`config.mk`:
```
export PLATFORM = ihp-sg13g2
export DESIGN_NAME = jtbubl_vtiming
export DESIGN_NICKNAME = d
export VERILOG_FILES = /design/src/rtl/jtbubl_vtiming_pkg.sv /design/src/rtl/jtbubl_vtiming_cen.sv /design/src/rtl/jtbubl_vtiming.sv
export SDC_FILE = /design/constraint.sdc
export NUM_CORES = 1
export LEC_CHECK = 0
export ABC_CLOCK_PERIOD_IN_PS = 2700
export BUFFER_PORTS_ARGS = -buffer_cell sg13g2_buf_2
export CORE_MARGIN = 20
export CORE_UTILIZATION = 35
export CTS_CLUSTER_SIZE = 5
export DETAILED_ROUTE_END_ITERATION = 8
export GPL_TIMING_DRIVEN = 0
export PLACE_DENSITY = 0.66
export SYNTH_ARGS = -nofsm -noshare
export SYNTH_HDL_FRONTEND = slang
export SYNTH_HIERARCHICAL = 1
export SYNTH_SLANG_ARGS = --single-unit
```
`constraint.sdc`:
```
create_clock -name clk -period 2.7 [get_ports clk]
set_clock_uncertainty 0.2 [all_clocks]
set_input_delay 0.54 -clock clk [delete_from_list [all_inputs] [get_ports clk]]
set_output_delay 0.54 -clock clk [all_outputs]
set_load 0.03 [all_outputs]
```
`src/rtl/jtbubl_vtiming_pkg.sv`:
```
// Default bubl video timing constants and the V-range wrap helper shared by the timing block.
package jtbubl_vtiming_pkg;

  localparam int unsigned BUBL_CEN_DIV  = 8;
  localparam int unsigned BUBL_HW       = 9;
  localparam int unsigned BUBL_VW       = 9;
  localparam int unsigned BUBL_H_TOTAL  = 384;
  localparam int unsigned BUBL_HB_START = 255;
  localparam int unsigned BUBL_HB_END   = 383;
  localparam int unsigned BUBL_HS_START = 297;
  localparam int unsigned BUBL_HS_LEN   = 32;
  localparam int unsigned BUBL_V_START  = 16;
  localparam int unsigned BUBL_V_END    = 279;
  localparam int unsigned BUBL_VB_START = 240;
  localparam int unsigned BUBL_VB_END   = 279;
  localparam int unsigned BUBL_VS_START = 254;
  localparam int unsigned BUBL_VS_LEN   = 3;
  localparam int unsigned BUBL_IRQ_H    = 0;

  // Folds a line number that ran past v_end back to the top of the visible range.
  function automatic int unsigned vwrap(input int unsigned v, input int unsigned v_start,
                                        input int unsigned v_end);
    return (v > v_end) ? v_start + (v - v_end - 1) : v;
  endfunction

endpackage

```
`src/rtl/jtbubl_vtiming_cen.sv`:
```
// Pixel clock-enable divider: pxl_cen once per CEN_DIV clks, pxl2_cen twice, both registered.
module jtbubl_vtiming_cen #(
  parameter int unsigned CEN_DIV = 8
) (
  input  logic clk,
  input  logic rst_n,
  output logic pxl2_cen,
  output logic pxl_cen
);

  localparam int unsigned CW = $clog2(CEN_DIV);
  localparam logic [CW-1:0] CntLast = CW'(CEN_DIV - 1);
  localparam logic [CW-1:0] CntHalf = CW'(CEN_DIV / 2);

  logic [CW-1:0] cnt_q, cnt_d;

  always_comb begin
    cnt_d = (cnt_q == CntLast) ? '0 : cnt_q + CW'(1);
  end

  // Enables are decoded from the next count so they are high while the counter sits at 0.
  always_ff @(posedge clk or negedge rst_n) begin
    if (!rst_n) begin
      cnt_q    <= '0;
      pxl_cen  <= 1'b0;
      pxl2_cen <= 1'b0;
    end else begin
      cnt_q    <= cnt_d;
      pxl_cen  <= (cnt_d == '0);
      pxl2_cen <= (cnt_d == '0) || (cnt_d == CntHalf);
    end
  end

endmodule

```
`src/rtl/jtbubl_vtiming.sv`:
```
// Video timing generator: H/V counters, registered blank/sync/init decode and raster-line IRQ.
module jtbubl_vtiming
  import jtbubl_vtiming_pkg::*;
#(
  parameter int unsigned CEN_DIV  = BUBL_CEN_DIV,
  parameter int unsigned HW       = BUBL_HW,
  parameter int unsigned VW       = BUBL_VW,
  parameter int unsigned H_TOTAL  = BUBL_H_TOTAL,
  parameter int unsigned HB_START = BUBL_HB_START,
  parameter int unsigned HB_END   = BUBL_HB_END,
  parameter int unsigned HS_START = BUBL_HS_START,
  parameter int unsigned HS_LEN   = BUBL_HS_LEN,
  parameter int unsigned V_START  = BUBL_V_START,
  parameter int unsigned V_END    = BUBL_V_END,
  parameter int unsigned VB_START = BUBL_VB_START,
  parameter int unsigned VB_END   = BUBL_VB_END,
  parameter int unsigned VS_START = BUBL_VS_START,
  parameter int unsigned VS_LEN   = BUBL_VS_LEN,
  parameter int unsigned IRQ_H    = BUBL_IRQ_H
) (
  input  logic          clk,
  input  logic          rst_n,
  output logic          pxl2_cen,
  output logic          pxl_cen,
  output logic [HW-1:0] hdump,
  output logic [VW-1:0] vdump,
  output logic [VW-1:0] vrender,
  output logic [VW-1:0] vrender1,
  output logic          Hinit,
  output logic          Vinit,
  output logic          LHBL,
  output logic          LVBL,
  output logic          HS,
  output logic          VS,
  input  logic          irq_en,
  input  logic [VW-1:0] irq_line,
  input  logic          irq_ack,
  output logic          irq_n
);

  localparam logic [HW-1:0] HLast  = HW'(H_TOTAL - 1);
  localparam logic [VW-1:0] VFirst = VW'(V_START);
  localparam logic [VW-1:0] VLast  = VW'(V_END);
  localparam logic [VW-1:0] VRInit = VW'(vwrap(V_START + 1, V_START, V_END));
  localparam logic [VW-1:0] VR1Init = VW'(vwrap(V_START + 2, V_START, V_END));
  localparam int unsigned   VLines = V_END - V_START + 1;

  logic [HW-1:0] hcnt_q, hcnt_d;
  logic [VW-1:0] vcnt_q, vcnt_d;
  logic [VW-1:0] vr_q, vr_d;
  logic [VW-1:0] vr1_q, vr1_d;
  logic          hinit_q, hinit_d, vinit_q, vinit_d;
  logic          lhbl_q, lhbl_d, lvbl_q, lvbl_d;
  logic          hs_q, hs_d, vs_q, vs_d;
  logic          irq_n_q, irq_n_d, irq_trig;
  int unsigned   h, v, hs_off, vs_off;

  jtbubl_vtiming_cen #(
    .CEN_DIV (CEN_DIV)
  ) u_cen (
    .clk      (clk),
    .rst_n    (rst_n),
    .pxl2_cen (pxl2_cen),
    .pxl_cen  (pxl_cen)
  );

  // vrender/vrender1 run as their own counters so they always track vdump with no latency.
  always_comb begin
    hcnt_d = hcnt_q;
    vcnt_d = vcnt_q;
    vr_d   = vr_q;
    vr1_d  = vr1_q;
    if (pxl_cen) begin
      if (hcnt_q == HLast) begin
        hcnt_d = '0;
        vcnt_d = (vcnt_q == VLast) ? VFirst : vcnt_q + VW'(1);
        vr_d   = VW'(vwrap(32'(vr_q) + 1, V_START, V_END));
        vr1_d  = VW'(vwrap(32'(vr1_q) + 1, V_START, V_END));
      end else begin
        hcnt_d = hcnt_q + HW'(1);
      end
    end
  end

  always_comb begin
    h      = 32'(hcnt_q);
    v      = 32'(vcnt_q);
    hs_off = h + H_TOTAL - HS_START;
    if (hs_off >= H_TOTAL) hs_off = hs_off - H_TOTAL;
    vs_off = (v >= VS_START) ? v - VS_START : v + VLines - VS_START;

    hinit_d = (h == 0);
    vinit_d = (h == 0) && (v == V_START);
    lhbl_d  = !((h >= HB_START) && (h <= HB_END));
    hs_d    = (hs_off < HS_LEN);
    // LVBL and VS only move on their line-boundary pixel.
    lvbl_d  = lvbl_q;
    if (h == HB_START) lvbl_d = !((v >= VB_START) && (v <= VB_END));
    vs_d    = vs_q;
    if (h == HS_START) vs_d = (vs_off < VS_LEN);

    // A trigger coinciding with an ack wins.
    irq_trig = pxl_cen && irq_en && (vcnt_q == irq_line) && (h == IRQ_H);
    irq_n_d  = irq_n_q;
    if (irq_trig)     irq_n_d = 1'b0;
    else if (irq_ack) irq_n_d = 1'b1;
  end

  always_ff @(posedge clk or negedge rst_n) begin
    if (!rst_n) begin
      hcnt_q  <= '0;
      vcnt_q  <= VFirst;
      vr_q    <= VRInit;
      vr1_q   <= VR1Init;
      hinit_q <= 1'b0;
      vinit_q <= 1'b0;
      lhbl_q  <= 1'b0;
      lvbl_q  <= 1'b0;
      hs_q    <= 1'b0;
      vs_q    <= 1'b0;
      irq_n_q <= 1'b1;
    end else begin
      hcnt_q  <= hcnt_d;
      vcnt_q  <= vcnt_d;
      vr_q    <= vr_d;
      vr1_q   <= vr1_d;
      irq_n_q <= irq_n_d;
      if (pxl_cen) begin
        hinit_q <= hinit_d;
        vinit_q <= vinit_d;
        lhbl_q  <= lhbl_d;
        lvbl_q  <= lvbl_d;
        hs_q    <= hs_d;
        vs_q    <= vs_d;
      end
    end
  end

  assign hdump    = hcnt_q;
  assign vdump    = vcnt_q;
  assign vrender  = vr_q;
  assign vrender1 = vr1_q;
  assign Hinit    = hinit_q;
  assign Vinit    = vinit_q;
  assign LHBL     = lhbl_q;
  assign LVBL     = lvbl_q;
  assign HS       = hs_q;
  assign VS       = vs_q;
  assign irq_n    = irq_n_q;

endmodule
```
==> metrics.csv, run 1 <==
stage,metric,value,unit
clock_tree,"Reg clk slew, reported paths",0.05,ns
pwr,Power Density,240,nW/µm²
global_route,pin count of the biggest net entering global routing,9,
routing,vias per cell,6.02,
worst_setup_path,CP Data Arrival Time,1.87,ns
floorplanning,die width,153,µm
synth,"Net Count, Synth",267,
global_route,vias in the first global route,2058,
cells_and_area,share of layout cells above drive strength 1,0.222,
cells_and_area,footprint of the multi-input gates,1910,µm²
timing,Fin. Hold Viols,0,
pwr,Worst VDD drop,4720,µV
floorplanning,Starting Density,0.360,
synth,Yosys top cell by area,dfrbpq_1,
floorplanning,tap cells,0,
timing,setup TNS,0,ns
worst_setup_path,worst-path fanout max,8,
clock_tree,H-tree levels,3,
cells_and_area,Post-Layout Cell Count,334,
worst_setup_path,CP Launch Type,flop,
clock_tree,# hold bufs at CTS,0,
cells_and_area,diode count,0,
clock_tree,latest clock arrival within the worst-skew pair,0.23,ns
timing,Final Slew Violations,0,
placement,RD Place Congestion,0.505,
flow_run,max_cap viols,0,
placement,Placed Instance Area,5060,µm²
placement,placed insts,325,
global_route,gr usage total,0.0509,
routing,Routed WL,8.51,mm
routing,DR WL/cell,25.5,µm
cells_and_area,"Design Area, Final",5190,µm²
global_route,first-pass GRT wire length,13.5,mm
synth,top post-synthesis cells by area,"dfrbpq_1 (53%), xnor2_1 (6.2%), o21ai_1 (5.5%)",
floorplanning,die area,23300,µm²
worst_setup_path,crit path capture type,flop,
global_route,grt ovf,0,
clock_tree,TritonCTS Buffers,9,
timing,RSZ-0062 raised after global routing,no,
placement,DP HPWL,6.63,mm
hold_path,worst min-delay path category,reg2reg,
cells_and_area,Area Overhead vs Synth,16.9,%
worst_setup_path,max incr delay on CP,0.34,ns
worst_setup_path,CP Class,reg2reg,
clock_tree,clock buffer depth,2,
cells_and_area,final net count,349,
timing,max-fanout violation count,0,
floorplanning,core area,12300,µm²
clock_tree,Post-CTS Resized,0,
routing,Final ANT Viol Nets,0,
timing,FMAX,514,MHz
synth,post-synthesis sequential area ratio,0.530,
floorplanning,Die Y,153,µm
synth,Yosys warning count,4,
synth,syn avg cell area,17.5,µm²
clock_tree,CTS root buf,buf_4,
pwr,Pleak,464,nW
placement,PortBufs,57,
synth,synthesized instance count,254,
worst_setup_path,Worst Path Required,2.62,ns
clock_tree,# clock sinks,48,
timing,Final period util,0.721,
worst_setup_path,Worst path slowest cell,nor4_2,
clock_tree,number of post-CTS setup repair buffers,0,
routing,Pre-Repair DR Iteration Count,4,
floorplanning,row count,29,
clock_tree,TritonCTS clock tree,built,
worst_setup_path,crit path cell chain,"buf_8, buf_1, nand3b_1, nor4_2, buf_2, buf_1, o21ai_1, a22oi_1, nand2_1",
synth,Post-Syn Area,4440,µm²
floorplanning,Ports,58,
synth,Synth top area share,0.530,
worst_setup_path,Critical Path Most Common Cell,buf_1,
routing,DR vias,2010,
timing,Slew HR,0.857,
timing,worst slew pin tran,0.359,ns
global_route,initial antenna violation count,0,
routing,# DRC,0,
status,status,"finished, final reports clean",
synth,Netlist cell types,30,
cells_and_area,Seq. cell area,2350,µm²
cells_and_area,number of fill cells,778,
timing,setup violators final,0,
timing,crit path time final,1.95,ns
routing,First DRT Iteration DRCs,103,
synth,"FF+latch count, synth",48,
path summary, 6_finish.rpt:
check	startpoint	endpoint	slack, ns	depth (start not counted)
setup / recovery	u_cen/pxl_cen	vrender[3]	0.75	9
hold reg to reg	u_cen/cnt_q[0]	u_cen/cnt_q[0]	0.07	1
max in group asynchronous	rst_n	hdump[5]	1.34	4
hold / removal	u_cen/cnt_q[0]	u_cen/cnt_q[0]	0.07	1
min in group asynchronous	rst_n	vrender[4]	0.41	2
setup reg to reg	u_cen/pxl_cen	vrender[3]	0.75	9
registers in the layout (all words and copies together) (netlist names):
register        count
HS                  1
Hinit               1
LHBL                1
LVBL                1
VS                  1
Vinit               1
hdump               9
irq_n               1
u_cen/cnt_q         3
u_cen/pxl2_cen      1
u_cen/pxl_cen       1
vdump               9
vrender             9
vrender1            9
kinds of logic (layout without fill, tap and decap cells):
logic type | after synthesis | in the layout | synth area share
simple gates | 97 | 97 | 0.209
flops | 48 | 48 | 0.530
compound gates | 46 | 46 | 0.0981
mux | 2 | 2 | 0.00818
buf+inv | 26 | 106 | 0.0401
xor+xnor | 35 | 35 | 0.114
synthesized netlist by cell type, drive strengths merged:
master	n
nor2	15
or2	1
nor2b	3
buf	8
and4	2
a21oi	13
or3	3
nand4	11
xor2	16
mux2	2
o21ai	27
and2	5
a221oi	1
inv	18
nand3	8
nor4	8
or4	1
nand3b	5
a21o	2
nand2b	6
a22oi	3
xnor2	19
nor3	10
dfrbpq	48
nand2	19
per-layer routing:
layer / vias to the layer above / track usage / wire, µm
Metal4: 0 / 0.00294 / 152
Metal2: 910 / 0.128 / 4640
Metal1: 1078 / - / -
Metal5: - / 0 / 0
Metal3: 22 / 0.0789 / 3720
worst max-delay path, delay by kind of cell, from the launching register on:
kind,cells,cell delay [ns]
AND/OR/NAND/NOR,3,0.65
flip-flops,1,0.21
AO/OA/AOI/OAI,2,0.18
buffers and inverters,4,0.62
stage by stage:
| stage | setup slack, ns | utilization | power (mW) | hold WS [ns] |
|---|---|---|---|---|
| 2_1_floorplan | 1.18 | - | 0.966 | 0.0440 |
| 3_3_place_gp | 1.01 | 0.402 | 0.982 | 0.0533 |
| 3_5_place_dp | 0.692 | 0.411 | 0.984 | 0.0620 |
| 4_1_cts | 0.680 | 0.421 | 1.25 | 0.0736 |
| 5_1_grt | 0.525 | 0.421 | 1.28 | 0.0826 |
| 6_report | 0.753 | 0.421 | 1.24 | 0.0686 |
cell usage in the layout (no fill, tap or decap), drive strengths merged:
cell type,instances
nand4,11
and2,5
nand2b,6
a221oi,1
nor2b,3
dfrbpq,48
nor3,10
buf,88
nor4,8
and4,2
nand2,19
or3,3
inv,18
mux2,2
xnor2,19
o21ai,27
xor2,16
a21oi,13
or2,1
nor2,15
a22oi,3
nand3,8
a21o,2
or4,1
nand3b,5
power breakdown:
| part | switching [mW] | internal (mW) |
|---|---|---|
| logic | 0.0130 | 0.00836 |
| registers | 0.0000000000000000103 | 0.950 |
| clock network | 0.150 | 0.123 |
final cells by class:
type,instances,area share
multi-input cells,180,0.368
flip-flops and latches,48,0.453
clock buffers,9,0.0252
repair buffers,71,0.119
plain buffers,8,0.0154
inverters,18,0.0189
Power figures use the tool's default switching activity.
==> inputs of run 2 (changes only) <==
Settings changed: ABC_CLOCK_PERIOD_IN_PS 2700 to 1730, PLACE_DENSITY 0.66 to 0.68.
Clock period 2.7 ns to 1.73 ns, I/O delays scaled along.
==> metrics.csv, run 2 (synthesized netlist as in run 1, its figures left out) <==
stage,metric,value,unit
timing,Slew HR,0.886,
placement,placed insts,325,
worst_setup_path,Worst Path Required,1.64,ns
clock_tree,latest clock arrival within the worst-skew pair,0.23,ns
clock_tree,# clock sinks,48,
floorplanning,row count,29,
cells_and_area,Post-Layout Cell Count,341,
clock_tree,clock buffer depth,2,
worst_setup_path,Crit Reg-Reg Startpoint,u_cen/pxl_cen,
timing,worst slew pin tran,0.285,ns
status,status,"finished, final reports clean",
timing,max-fanout violation count,0,
floorplanning,core area,12300,µm²
worst_setup_path,CP Class,reg2reg,
worst_setup_path,CP Launch Type,flop,
clock_tree,"Reg clk slew, reported paths",0.05,ns
routing,Pre-Repair DR Iteration Count,4,
routing,Final ANT Viol Nets,0,
cells_and_area,final net count,356,
floorplanning,die width,153,µm
hold_path,worst min-delay path category,in2reg,
worst_setup_path,CP Data Arrival Time,1.56,ns
cells_and_area,share of layout cells above drive strength 1,0.238,
cells_and_area,"commonest cells after routing, fill and taps aside","buf_2 (63), dfrbpq_1 (48), o21ai_1 (27)",
routing,# DRC,0,
clock_tree,# hold bufs at CTS,0,
timing,setup TNS,0,ns
timing,Final period util,0.949,
pwr,Power Density,368,nW/µm²
timing,setup violators final,0,
pwr,Pleak,461,nW
cells_and_area,Area Overhead vs Synth,18.8,%
global_route,initial antenna violation count,0,
cells_and_area,final core occ,0.428,
global_route,grt ovf,0,
clock_tree,CTS root buf,buf_4,
cells_and_area,"commonest non-fill, non-tap cell in the layout",buf_2,
placement,DP HPWL,6.80,mm
routing,Routed WL,8.84,mm
routing,DR WL/cell,25.9,µm
timing,RSZ-0062 raised after global routing,no,
hold_path,Hold Crit Start,irq_ack,
cells_and_area,diode count,0,
worst_setup_path,worst-path fanout max,8,
routing,vias per cell,5.97,
timing,crit path time final,1.64,ns
floorplanning,Die Y,153,µm
timing,worst setup margin,0.0874,ns
clock_tree,TritonCTS clock tree,built,
worst_setup_path,crit path launch,u_cen/pxl_cen,
floorplanning,Starting Density,0.360,
global_route,first-pass GRT wire length,13.9,mm
timing,Final Slew Violations,0,
placement,PortBufs,57,
pwr,Worst VDD drop,6040,µV
placement,RD Place Congestion,0.508,
global_route,pin count of the biggest net entering global routing,9,
global_route,gr usage total,0.0530,
timing,Fin. Hold Viols,0,
floorplanning,tap cells,0,
placement,Post-Place Setup Slack,-0.282,ns
placement,Placed Instance Area,5060,µm²
routing,DR vias,2037,
clock_tree,TritonCTS Buffers,9,
timing,FMAX,609,MHz
global_route,vias in the first global route,2043,
worst_setup_path,crit path capture type,flop,
floorplanning,die area,23300,µm²
routing,First DRT Iteration DRCs,118,
floorplanning,Ports,58,
flow_run,max_cap viols,0,
cells_and_area,"Design Area, Final",5270,µm²
clock_tree,H-tree levels,3,
run 2: changes by cell type in the layout (fill, tap and decap cells not counted):
cell    change
buf_1       +1
buf_4       +3
buf_2       +3
nor3_2      +1
nor3_1      -1
run 2: final cells by class:
cell class                      count  area [µm²]
Fill cell                         773        7040
Sequential cell                    48        2350
Multi-Input combinational cell    180        1920
Timing Repair Buffer               78         697
Clock buffer                        9         131
Inverter                           18        98.0
Buffer                              8        79.8
run 2: per-stage QoR:
| stage | power (mW) | hold WS (ns) |
|---|---|---|
| 6_report | 1.94 | 0.0497 |
| 5_1_grt | 2.00 | 0.0257 |
| 4_1_cts | 1.96 | 0.0377 |
| 3_5_place_dp | 1.54 | 0.0624 |
| 3_3_place_gp | 1.53 | 0.0541 |
| 2_1_floorplan | 1.51 | 0.0440 |
run 2: report_power, final:
group | switching [mW] | internal (mW)
registers | 0.0000000000000000180 | 1.48
logic | 0.0210 | 0.0130
clock network | 0.235 | 0.191
total | 0.256 | 1.69
run 2: final timing paths:
kind	endpoint	slack, ns	cells after the start
min in group asynchronous	vrender[4]	0.27	2
max	vrender[3]	0.09	11
max in group asynchronous	u_cen/pxl2_cen	0.53	4
min reg2reg	u_cen/cnt_q[0]	0.07	1
max reg2reg	vrender[3]	0.09	11
min	irq_n	0.05	2
run 2: timing repair:
action | in CTS | in global routing
resized for setup | 2 | 4
pin swaps | 2 | 2
hold endpoints to repair | 0 | 0
setup buffers | 6 | 1
setup endpoints to repair | 20 | 12
run 2: metal layers:
metal,up-vias,track usage,routed length [µm]
Metal2,916,0.136,4750
Metal1,1090,-,-
Metal3,31,0.0826,3940
Metal4,0,0,152
Metal5,-,0,0
run 2: critical path, cell delays in order, from the launching register on:
cell and delay, ns:
dfrbpq_1 0.20, buf_8 0.09, buf_4 0.11, nand3b_1 0.12, buf_2 0.12, nor4_2 0.15, buf_2 0.13, buf_2 0.10
buf_4 0.12, o21ai_1 0.06, a22oi_1 0.09, nand2_1 0.06
